$ cat config.mk
export PLATFORM = asap7
export DESIGN_NAME = led_sequence_decoder
export DESIGN_NICKNAME = d
export VERILOG_FILES = /design/src/rtl/led_sequence_decoder.sv
export SDC_FILE = /design/constraint.sdc
export NUM_CORES = 1
export LEC_CHECK = 0
export BUFFER_PORTS_ARGS = -buffer_cell BUFx2_ASAP7_75t_R
export CAP_MARGIN = 5
export CELL_PAD_IN_SITES_DETAIL_PLACEMENT = 2
export CELL_PAD_IN_SITES_GLOBAL_PLACEMENT = 2
export CORE_MARGIN = 1
export CORE_UTILIZATION = 37
export CORNER = TC
export DETAILED_ROUTE_END_ITERATION = 8
export PLACE_DENSITY_LB_ADDON = 0.1
export SLEW_MARGIN = 10
export SYNTH_ARGS = -nofsm -noshare
export SYNTH_HDL_FRONTEND = slang
export SYNTH_SLANG_ARGS = --single-unit
$ cat constraint.sdc
# times in ps, capacitances in fF
create_clock -name clk -period 980 [get_ports clk]
set_input_delay 98 -clock clk [delete_from_list [all_inputs] [get_ports clk]]
set_output_delay 98 -clock clk [all_outputs]
set_load 2 [all_outputs]
$ cat src/rtl/led_sequence_decoder.sv
// On-line decoder/checker for the bound_flasher LED bus: tracks the thermometer level,
// ramp direction and reversals, and raises sticky protocol-violation flags.
module led_sequence_decoder #(
  parameter int WIDTH     = 16,
  parameter int STALL_MAX = 64,
  parameter int CNT_W     = 8,
  localparam int LW       = $clog2(WIDTH + 1)
) (
  input  logic             clk,
  input  logic             rst,
  input  logic [WIDTH-1:0] led_state,
  input  logic             clr_err,
  output logic [LW-1:0]    level,
  output logic [1:0]       dir,
  output logic             turn_pulse,
  output logic [LW-1:0]    turn_level,
  output logic [CNT_W-1:0] turn_cnt,
  output logic             seq_done,
  output logic             err_code,
  output logic             err_step,
  output logic             err_stall
);

  localparam int SW = $clog2(STALL_MAX + 1);
  localparam logic [SW-1:0] STALL_LIM = SW'(STALL_MAX);

  typedef enum logic [1:0] {
    IDLE = 2'b00,
    UP   = 2'b01,
    DOWN = 2'b10
  } state_t;

  state_t        state;
  logic [SW-1:0] stall_cnt;
  logic [LW-1:0] n;
  logic          valid;
  logic          same;
  logic          up1;
  logic          dn1;

  // A thermometer code 2^k-1 has no carry-free overlap with itself plus one.
  always_comb begin
    n = '0;
    for (int i = 0; i < WIDTH; i++) begin
      n = n + LW'(led_state[i]);
    end
    valid = ((led_state & (led_state + 1'b1)) == '0);
    same  = (n == level);
    up1   = ({1'b0, n} == ({1'b0, level} + 1'b1));
    dn1   = (({1'b0, n} + 1'b1) == {1'b0, level});
  end

  assign dir = state;

  always_ff @(posedge clk) begin
    if (rst) begin
      state      <= IDLE;
      level      <= '0;
      turn_pulse <= 1'b0;
      turn_level <= '0;
      turn_cnt   <= '0;
      seq_done   <= 1'b0;
      err_code   <= 1'b0;
      err_step   <= 1'b0;
      err_stall  <= 1'b0;
      stall_cnt  <= '0;
    end else begin
      turn_pulse <= 1'b0;
      seq_done   <= 1'b0;
      // Clear first so that an error detected on this same edge wins.
      if (clr_err) begin
        err_code  <= 1'b0;
        err_step  <= 1'b0;
        err_stall <= 1'b0;
      end
      if (!valid) begin
        err_code  <= 1'b1;
        stall_cnt <= '0;
      end else begin
        level <= n;
        if (state == IDLE) begin
          stall_cnt <= '0;
          if (n != '0) state <= UP;
          if (!same && !up1) err_step <= 1'b1;
        end else if (same) begin
          if (stall_cnt != STALL_LIM) stall_cnt <= stall_cnt + 1'b1;
          if (stall_cnt >= STALL_LIM - 1'b1) err_stall <= 1'b1;
        end else if (!up1 && !dn1) begin
          err_step  <= 1'b1;
          stall_cnt <= '0;
          if (n == '0) begin
            state    <= IDLE;
            seq_done <= 1'b1;
            turn_cnt <= '0;
          end
        end else begin
          stall_cnt <= '0;
          if ((state == UP && dn1) || (state == DOWN && up1)) begin
            state      <= (state == UP) ? DOWN : UP;
            turn_pulse <= 1'b1;
            turn_level <= level;
            if (!(&turn_cnt)) turn_cnt <= turn_cnt + 1'b1;
          end else if (state == DOWN && n == '0) begin
            state    <= IDLE;
            seq_done <= 1'b1;
            turn_cnt <= '0;
          end
        end
      end
    end
  end

endmodule

# == After elaboration in Yosys (flattened, before gate mapping) ==
# Index checks and enable logic that the tools add are counted.
# W data, S select, Z words.
# op_classes
n_addsub,20
n_lt_le_gt_ge,1
n_eq_ne,12
n_mux,31
bitwise_logic,5
n_reduce_logical,22
# op_table
operator,count
$add A5 B1 Y5,11
$mux W8,5
$mux W1,18
$add A16 B1 Y16 const B,1
$and A16 B16 Y16,1
$logic_not A16 Y1,1
$mux W2,8
$add A5 B1 Y6 const B,2
$reduce_and A5 Y1,2
$add A8 B1 Y8 const B,1
$reduce_and A8 Y1,1
$reduce_or A4 Y1,2
$add A7 B1 Y7 const B,1
$ge A7 B6 Y1 const B,1
$ne A7 B7 Y1 const B,1
$eq A5 B6 Y1,1
$eq A6 B5 Y1,1
$ne A2 B1 Y1 const B,3
$reduce_and A6 Y1,1
$add A4 B1 Y5,1
$eq A5 B5 Y1,1
$logic_and A1 B1 Y1,5
$logic_not A5 Y1,1
$reduce_bool A5 Y1,1
15 further kinds,20
# word_totals
reg_bits,32
in_bits,19
out_inout_bits,25
word_cells,101

# == Longest topological paths before layout ==
# Gate-level depths: netlist (run 1).
# depth
ltp_word,23
depth_mapped,22
depth_no_buf,20

# == Worst setup path after synthesis (run 1) ==
# Ideal clock, no wire load.
# synth_path
path_kind,input port to flip-flop
start,input led_state[1]
end,register turn_cnt[4]
setup_time_ps,17.8
arrival_time_ps,829.3
required_time_ps,962.2
setup_slack_ps,132.9
cell_stages,17
n_path_buf,0
path_cell_list,FAx1 FAx1 INVx1 FAx1 INVx1 FAx1 FAx1 XNOR2x2 OR3x1 OA21x2 OR4x1 AO21x1 AO21x2 OA221x2 AOI21x1 AND5x1 OA21x2
# synth_between
elab_chain_len,21
word_cells_on_any_way,37
classes_between,add/sub (17); eq/ne (5); mux (2); bitwise (2); reduce/logical (11)
# synth_lines
item,line_no,source
from (decl),11,"input logic [WIDTH-1:0] led_state,"
$add A1 B1 Y2,45,n = n + LW'(led_state[i]);
$add A2 B1 Y3,45,
$add A3 B1 Y4,45,
$add A4 B1 Y5,45,
$add A5 B1 Y5 (11 in series),45,
$add A5 B1 Y6,50,"dn1 = (({1'b0, n} + 1'b1) == {1'b0, level});"
$eq A6 B5 Y1,50,
$logic_not A1 Y1 / $logic_and A1 B1 Y1 (equally long branches),"88, 98",
$logic_and A1 B1 Y1 / $logic_or A1 B1 Y1 (equally long branches),"88, 98",
$ne A3 B3 Y1 (no line) (tied with other cells),--,
$reduce_and A6 Y1 (no line) / $mux W8 (equally long branches),--,
to (signal assigned),102,if (!(&turn_cnt)) turn_cnt <= turn_cnt + 1'b1;
to (decl),17,"output logic [CNT_W-1:0] turn_cnt,"
# Parallel ways exist; a longest one is shown, timed or not.
# A chain may end at the register's enable or synchronous reset.

# == Final worst setup path (run 1) ==
# layout_path
start,input led_state[7]
end,register turn_cnt[1]
# layout_between
elab_chain_len,15
word_cells_on_any_way,31
classes_between,add/sub (11); eq/ne (5); mux (2); bitwise (2); reduce/logical (11)
# layout_lines
item,line_no
$add A5 B1 Y5 (9 in series),45
$add A5 B1 Y6,50
$eq A6 B5 Y1,50
$logic_not A1 Y1 / $logic_and A1 B1 Y1 (equally long branches),"88, 98"
$logic_and A1 B1 Y1 / $logic_or A1 B1 Y1 (equally long branches),"88, 98"
$ne A3 B3 Y1 (no line) (tied with other cells),--
$reduce_and A6 Y1 (no line) / $mux W8 (equally long branches),--
# Parallel ways exist; a longest one is shown, timed or not.

==> results.txt, run 1 <==
Result of the run = finished clean
Unrepaired setup endpoints after global routing = false
Vias in the first global route = 3,108
Die area = 152.6 sq um
Max Cap Viol = 0
CTS Hold Bufs = 0
Fin cells = 456
Setup TNS = 0 ps
Post-CTS Setup Repair Bufs = 0
Max FO, Critical Path = 8
Hold worst-path end = level[2]
Worst EP arrival = 927 ps
Largest net degree at the start of global routing = 25
WL M3 = 475 microns
Post-Place Setup Slack = 27.61 ps
Post-synth top area share = 23.52%
Final setup violating endpoints = 0
Antenna diode count = 0
TritonCTS clock tree = done
Cts bufs inserted = 5
Synthesized area = 39.67 sq um
Core ar. = 105.8 sq um
GRT Util Overall = 7.610%
Cell row count = 38
Slew margin rel. = 53.89%
Via-per-instance ratio = 6.789
Global route total overflow = 0
Ranking of synthesized cells by area = DFFHQNx1 24%, OA21x2 6.2%, INVx1 6.0%
Max frequency = 1124 MHz
PD cells = 4332 nW/um^2
DRT Pass-1 Iters = 3
Clock Pin Slew Worst Setup and Hold Paths = 30 ps
Crit-path leading delay family = adder cells
Final hold vios = 0
Starting Density = 37.49%
Max-slew violation count = 0
WL M4 = 47 microns
Min-Delay Startpoint = rst
Port bufs = 43
Die span in y = 12.35 microns
Slew at the pin closest to its max-slew limit = 147.6 ps
Cells on worst reg2reg path = 10
# DRC = 0
DR top layer = M5
CP bufs+invs = 5
Final antenna-violating net count = 0
Class of the worst hold path = input pin to flip-flop
Type of destination of the critical path = flip-flop
Syn_nets = 366
Static leakage power = 39.83 nW
Worst Slack Setup Final = 90.00 ps
Placed cells = 448
H-Tree Depth = 2
Seq/Total Area, Yosys = 23.52%
R2R Path Start = level[2]
Register bit total from synthesis = 32
Fin nets = 408
CP most frequent cell = FAx1
Commonest cells after routing, fill and taps aside = 54 x INVx1, 49 x BUFx2, 32 x DFFHQNx1
Post-CTS Resized = 0
DR iter-0 viols = 94
Worst setup SP type = input pin
M2 Wirelength = 367 microns
Leading area contributor after synthesis = DFFHQNx1
YS warnings = 1
Peak supply drop = 0.001128 V
Max clock buf depth = 2
Routed WL = 922 microns
Top_reg_cell synth = DFFHQNx1
Leading cell type in the layout, fill and taps excluded = INVx1
Hold Path Depth = 2
Clk sinks = 32
Layout fillers = 729
DP Wirelength = 764.5 microns
FF-to-FF setup slack = 518 ps
Syn-to-layout area delta = 12.83%
Post-synthesis async set-or-reset flop share = 0%
Syn avg cell area = 0.1177 sq um
First-pass GRT wire length = 1.501 mm
Critical path required time = 1017 ps
Fin Hold WS = 62.66 ps
Die Span X = 12.35 microns
Fraction of layout cells with a size suffix above 1 = 39.47%
Clk Latency, worst-skew pair = 52 ps
Critical Path Max Stage Delay = 121 ps
Root buffer cell = BUFx2
Synth unique cells = 44
Fin util = 42.30%
Worst setup path class = input pin to flip-flop
Routability cong. = 0.5438
Final Critical Period = 890.0 ps
I/O Pins = 44
CP max-delay cell = FAx1
Crit-path cells = BUFx2 > INVx1 > FAx1 > INVx1 > FAx1 > INVx1 > FAx1 > INVx1 > FAx1 > FAx1 > XNOR2x2 > OR3x1 > OA21x2 > OR4x1 > AO21x1 > AO21x2 > OA221x2 > AOI21x1 > AND5x1 > OA21x2
Clk_skew = 5.695 ps
Mapped Cells = 337
Fin crit share = 90.82%
Reg-to-reg endpoint = turn_cnt[1]
Routed len/inst = 2.022 microns
Vias = 3,096
[worst max path at each step]
stage	slack, ps	cells past startpoint	endpoint	startpoint
finish	90	20	turn_cnt[1]	led_state[7]
global route	53	20	turn_cnt[1]	led_state[7]
CTS	86	20	turn_cnt[1]	led_state[7]
detailed placement	28	20	turn_cnt[1]	led_state[7]
global placement	42	20	turn_cnt[1]	led_state[7]
floorplan	133	17	turn_cnt[4]	led_state[1]
[power by group]
group | switching [W] | leakage [nW] | internal (W)
combinational | 0.0000739 | 32.0 | 0.0000570
clock | 0.0000134 | 0.793 | 0.0000108
sequential | 0.000000193 | 7.01 | 0.0000385
total | 0.0000875 | 39.8 | 0.000106
[layout make-up]
| class | instances | area [sq um] | area share, % |
|---|---|---|---|
| multi-input combinational | 237 | 26.56 | 59.35 |
| sequential | 32 | 9.331 | 20.85 |
| timing repair buffer | 46 | 3.397 | 7.590 |
| inverter | 57 | 2.537 | 5.668 |
| tap | 76 | 2.216 | 4.951 |
| clock buffer | 7 | 0.6415 | 1.433 |
| clock inverter | 1 | 0.07290 | 0.1629 |
[sequential cells by signal (all words and copies together), names as in the netlist]
register,count
turn_pulse,1
stall_cnt,7
turn_level,5
dir,2
err_stall,1
turn_cnt,8
seq_done,1
level,5
err_code,1
err_step,1
[synth_stat cells (9+ instances only)]
cell,count
AO21x1,17
OR2x2,11
OR3x1,17
NOR2x1,13
OA21x2,24
DFFHQNx1,32
FAx1,10
NAND2x1,20
AND2x2,13
OA211x2,14
INVx1,54
XNOR2x2,9
AND3x1,18
[per-layer routing]
| metal | GRT usage [%] | vias to the layer above |
|---|---|---|
| M5 | 2.381 | 0 |
| M3 | 16.62 | 114 |
| M1 | - | 1242 |
| M2 | 16.28 | 1712 |
| M4 | 1.455 | 28 |
| M6 | 0 | 0 |
| M7 | 0 | - |
[kinds of logic (layout without fill, tap and decap cells)]
logic type      Yosys count  in the layout  share of synthesized area (%)
xor+xnor                 14             14                          5.696
buf+inv                  68            111                          9.519
fa+ha+maj                11             11                          5.476
compound gates           83             83                          24.62
flops                    32             32                          23.52
simple gates            129            129                          31.17
[per-stage QoR]
step                       power, W  instance area, sq um
after floorplan           0.0001551                 39.67
after global placement    0.0001707                 44.05
after detailed placement  0.0001713                 44.05
after CTS                 0.0001948                 44.76
after global routing      0.0002013                 44.76
final                     0.0001939                 44.76
[worst register-to-register path, delay by kind of cell (launching register included)]
family / cells / stage delay (ps)
and+or+nand+nor: 6 / 241
AOI/OAI and AO/OA: 4 / 116
DFF: 1 / 92
Power figures use the tool's default switching activity.
==> inputs of run 2 (changes only) <==
--- a/config.mk
+++ b/config.mk
@@ -14,6 +14,7 @@
 export CORNER = TC
 export DETAILED_ROUTE_END_ITERATION = 8
 export PLACE_DENSITY_LB_ADDON = 0.1
+export REMOVE_ABC_BUFFERS = 1
 export SLEW_MARGIN = 10
 export SYNTH_ARGS = -nofsm -noshare
 export SYNTH_HDL_FRONTEND = slang
==> constraint.sdc (replaced) <==
# times in ps, capacitances in fF
create_clock -name clk -period 990 [get_ports clk]
set_input_delay 99 -clock clk [delete_from_list [all_inputs] [get_ports clk]]
set_output_delay 99 -clock clk [all_outputs]
set_load 2 [all_outputs]
==> run 2 against run 1 <==
  * Sequential share of layout area is essentially flat
  * Highest routed layer unchanged
  * Sequential power is 1% lower
  * Combinational power is essentially flat
  * Die area is the same
  * Setup slack got worse by 16 ps
  * Non-clock buffer count rose by 1
  * Global-route usage about the same
  * Sequential cell count did not move
  * Clock skew fell by 1.9 ps
==> results.txt, run 2 (synthesized netlist as in run 1, its figures left out) <==
Via-per-instance ratio = 6.785
Die Span X = 12.35 microns
Root buffer cell = BUFx2
Layout fillers = 729
Fraction of layout cells with a size suffix above 1 = 39.47%
Result of the run = finished clean
Routability cong. = 0.5550
Final Critical Period = 916.4 ps
Die span in y = 12.35 microns
Final antenna-violating net count = 0
I/O Pins = 44
Max Cap Viol = 0
Peak supply drop = 0.001023 V
WL M4 = 33 microns
Routed len/inst = 2.007 microns
Cts bufs inserted = 5
Clk Latency, worst-skew pair = 51 ps
GRT Util Overall = 7.568%
Global route total overflow = 0
DR iter-0 viols = 50
Unrepaired setup endpoints after global routing = false
Comb pwr share = 68.0%
Top flop regs = turn_cnt x8, stall_cnt x7
Post-Layout Inst Area = 44.78 sq um
Max reg flops = 8
Slew at the pin closest to its max-slew limit = 154.9 ps
Static leakage power = 39.87 nW
Sw Ratio = 44.63%
Commonest cells after routing, fill and taps aside = 54 x INVx1, 49 x BUFx2, 32 x DFFHQNx1
Max-slew violation count = 0
Worst EP arrival = 955 ps
Antenna diode count = 0
Die area = 152.6 sq um
Clk sinks = 32
Final hold vios = 0
# DRC = 0
Max FO, Critical Path = 8
Syn-to-layout area delta = 12.86%
Max frequency = 1091 MHz
Most flop-heavy register = turn_cnt
Worst setup SP type = input pin
Worst setup path class = input pin to flip-flop
Vias in the first global route = 3,163
Placed cells = 449
DP Wirelength = 757.1 microns
Vias = 3,094
Largest net degree at the start of global routing = 25
Post-CTS Setup Repair Bufs = 0
Type of destination of the critical path = flip-flop
Starting Density = 37.49%
Setup TNS = 0 ps
Fin cells = 456
CTS Hold Bufs = 0
Placed inst area = 44.13 sq um
Cell row count = 38
Critical path required time = 1028 ps
Clk_skew = 3.769 ps
WL M3 = 487 microns
Class of the worst hold path = input pin to flip-flop
Core ar. = 105.8 sq um
Internal power = 0.0001060 W
Fin crit share = 92.56%
Post-CTS Resized = 0
DRT Pass-1 Iters = 2
First-pass GRT wire length = 1.489 mm
P_sw = 0.00008551 W
Slew margin rel. = 51.60%
Clock Pin Slew Worst Setup and Hold Paths = 29 ps
Port bufs = 43
Max clock buf depth = 2
Fin util = 42.31%
Reg power frac = 20.0%
TritonCTS clock tree = done
Leading cell type in the layout, fill and taps excluded = INVx1
Final setup violating endpoints = 0
PD cells = 4279 nW/um^2
Clk pwr share = 12.1%
Fin nets = 409
M2 Wirelength = 356 microns
Routed WL = 915 microns
H-Tree Depth = 2
[run 2: changes by cell type in the layout (fill, tap and decap cells not counted), sizes merged]
cell / delta
BUF: +1
INV: -1
[run 2: final cells by class]
cell class / count / area [sq um] / area share (%)
Clock buffer: 7 / 0.6415 / 1.433
Timing Repair Buffer: 47 / 3.485 / 7.782
Sequential cell: 32 / 9.331 / 20.84
Multi-Input combinational cell: 237 / 26.56 / 59.33
Inverter: 57 / 2.537 / 5.666
Tap cell: 76 / 2.216 / 4.950
[run 2: per-layer routing]
layer,GRT usage [%],vias up,share of wire [%]
M3,16.98,93,53
M2,15.46,1718,39
M7,0,-,0
M1,-,1243,-
M5,2.682,0,4.0
M6,0,0,0
M4,1.349,40,3.6
[run 2: worst max-delay path: stages]
cell and delay, ps:
BUFx2 15, INVx1 14, FAx1 94, INVx1 20, FAx1 24, INVx1 27
FAx1 68, INVx1 21, FAx1 135, FAx1 105, XNOR2x2 44, OR3x1 31
OA21x2 19, OR4x1 39, AO21x1 28, AO21x2 31, OA221x2 41, AOI21x1 29
AND5x1 47, OA21x2 22
[run 2: path summary, 6_finish.rpt]
check / cells after the start / startpoint / slack (ps) / to
max: 20 / led_state[7] / 74 / turn_cnt[1]
max reg2reg: 10 / level[2] / 520 / turn_cnt[1]
min: 2 / rst / 65 / level[2]
min reg2reg: 2 / err_stall / 67 / err_stall
[run 2: through the flow]
stage,hold WS [ps],setup WS (ps),power [W]
finish,65.29,73.62,0.0001916
floorplan,66.48,44.66,0.0001477
global placement,67.16,34.97,0.0001703
CTS,63.58,72.10,0.0001929
detailed placement,68.20,12.96,0.0001708
global route,60.24,31.93,0.0002005
[run 2: power by group through the flow]
| stage | logic, W | clock network (W) | registers, W |
|---|---|---|---|
| 2_1_floorplan | 0.000108 | 0 | 0.0000400 |
| 3_3_place_gp | 0.000130 | 0 | 0.0000400 |
| 3_5_place_dp | 0.000131 | 0 | 0.0000400 |
| 4_1_cts | 0.000131 | 0.0000235 | 0.0000383 |
| 5_1_grt | 0.000137 | 0.0000248 | 0.0000383 |
| 6_report | 0.000130 | 0.0000231 | 0.0000383 |
==> inputs of run 3 (changes only) <==
--- a/config.mk
+++ b/config.mk
@@ -9,6 +9,7 @@
 export CAP_MARGIN = 5
 export CELL_PAD_IN_SITES_DETAIL_PLACEMENT = 2
 export CELL_PAD_IN_SITES_GLOBAL_PLACEMENT = 2
+export CORE_ASPECT_RATIO = 2
 export CORE_MARGIN = 1
 export CORE_UTILIZATION = 37
 export CORNER = TC
==> run 3 against run 2 <==
  * Combinational power about the same
  * Die area up 1.6%
  * Final cell count up 6.6%
  * Critical path type unchanged
==> results.txt, run 3 (synthesized netlist as in run 1, its figures left out) <==
Tot Pwr = 0.0002039 W
Port bufs = 43
DRT Pass-1 Iters = 3
Crit-path cells = BUFx2 > INVx1 > FAx1 > INVx1 > FAx1 > INVx1 > FAx1 > INVx1 > FAx1 > FAx1 > BUFx6f > NOR2x1 > AND2x2 > OA211x2 > OR5x1 > OR4x1 > OR3x1 > OA221x2 > AOI21x1 > AND5x1 > OA21x2
Post-CTS Setup Repair Bufs = 0
Die span in y = 16.64 microns
DR top layer = M5
Slew at the pin closest to its max-slew limit = 155.7 ps
Type of destination of the critical path = flip-flop
Global route total overflow = 0
Static leakage power = 40.50 nW
Result of the run = finished clean
Via-per-instance ratio = 6.327
Peak supply drop = 0.001000 V
Fin crit share = 91.68%
Final antenna-violating net count = 0
Post-CTS Resized = 0
Cell row count = 53
Syn-to-layout area delta = 15.99%
Final setup violating endpoints = 0
Max clock buf depth = 2
GRT Util Overall = 8.375%
Fraction of layout cells with a size suffix above 1 = 39.47%
Critical Path Max Stage Delay = 132 ps
Layout fillers = 725
Core ar. = 104.3 sq um
Routability cong. = 0.5623
Critical path required time = 1033 ps
Fin nets = 408
Starting Density = 38.03%
Crit-path leading delay family = adder cells
CP bufs+invs = 6
TritonCTS clock tree = done
Max-slew violation count = 0
Fin cells = 486
Final hold vios = 0
M2 Wirelength = 286 microns
Max reg flops = 8
Routed WL = 1.039 mm
CTS Hold Bufs = 0
Clk sinks = 32
Worst setup SP type = input pin
Setup TNS = 0 ps
FF-to-FF setup slack = 526 ps
Hold Path Depth = 2
Clk Latency, worst-skew pair = 55 ps
CP max-delay cell = FAx1
Worst setup path class = input pin to flip-flop
Top flop regs = turn_cnt x8, stall_cnt x7
WL M3 = 677 microns
CP most frequent cell = FAx1
Largest net degree at the start of global routing = 25
Class of the worst hold path = input pin to flip-flop
H-Tree Depth = 2
Vias = 3,075
Leading cell type in the layout, fill and taps excluded = INVx1
DP Wirelength = 901.1 microns
Clock Pin Slew Worst Setup and Hold Paths = 21 ps
PD cells = 4431 nW/um^2
Die Span X = 9.321 microns
Max frequency = 1102 MHz
Commonest cells after routing, fill and taps aside = 54 x INVx1, 43 x BUFx2, 32 x DFFHQNx1
Die area = 155.1 sq um
DR iter-0 viols = 29
Clk_skew = 2.633 ps
Unrepaired setup endpoints after global routing = false
Fin Hold WS = 62.45 ps
Levels on crit path = 21
Max FO, Critical Path = 10
WL M4 = 25 microns
# DRC = 0
I/O Pins = 44
Final Critical Period = 907.7 ps
Slew margin rel. = 51.36%
Routed len/inst = 2.138 microns
Cts bufs inserted = 5
Placed cells = 478
First-pass GRT wire length = 1.621 mm
Root buffer cell = BUFx4
Most flop-heavy register = turn_cnt
Worst EP arrival = 951 ps
Antenna diode count = 0
Cells on worst reg2reg path = 10
Max Cap Viol = 0
Vias in the first global route = 3,291
## run 3: where the power goes
group	internal, W	switching, W
combinational	0.0000574	0.0000748
clock	0.0000194	0.0000139
sequential	0.0000382	0.000000194
## run 3: worst paths after layout
| check | start | endpoint |
|---|---|---|
| worst max-delay path | led_state[7] | turn_cnt[1] |
| worst min-delay path | rst | level[2] |
| worst max register to register | level[2] | turn_cnt[1] |
| worst min register to register | err_stall | err_stall |
## run 3: per-stage QoR
stage	cell area (sq um)	setup slack, ps	util (%)
floorplan	38.43	44.66	-
global placement	44.98	38.06	43.12
detailed placement	44.98	22.49	43.12
CTS	46.01	84.13	44.11
global route	46.01	53.26	44.11
finish	46.01	82.32	44.11
## run 3: layout make-up
cell class	instances	area, sq um	share of cell area (%)
clock buffers	8	1.035	2.250
inverters	57	2.537	5.513
multi-input cells	237	26.56	57.73
flip-flops and latches	32	9.331	20.28
well taps	106	3.091	6.717
repair buffers	46	3.455	7.510
## run 3: metal layers
metal	global-route usage, %	up-vias
M1	-	1243
M2	11.31	1707
M5	3.601	0
M6	0	0
M4	1.210	35
M3	23.19	90
M7	0	-
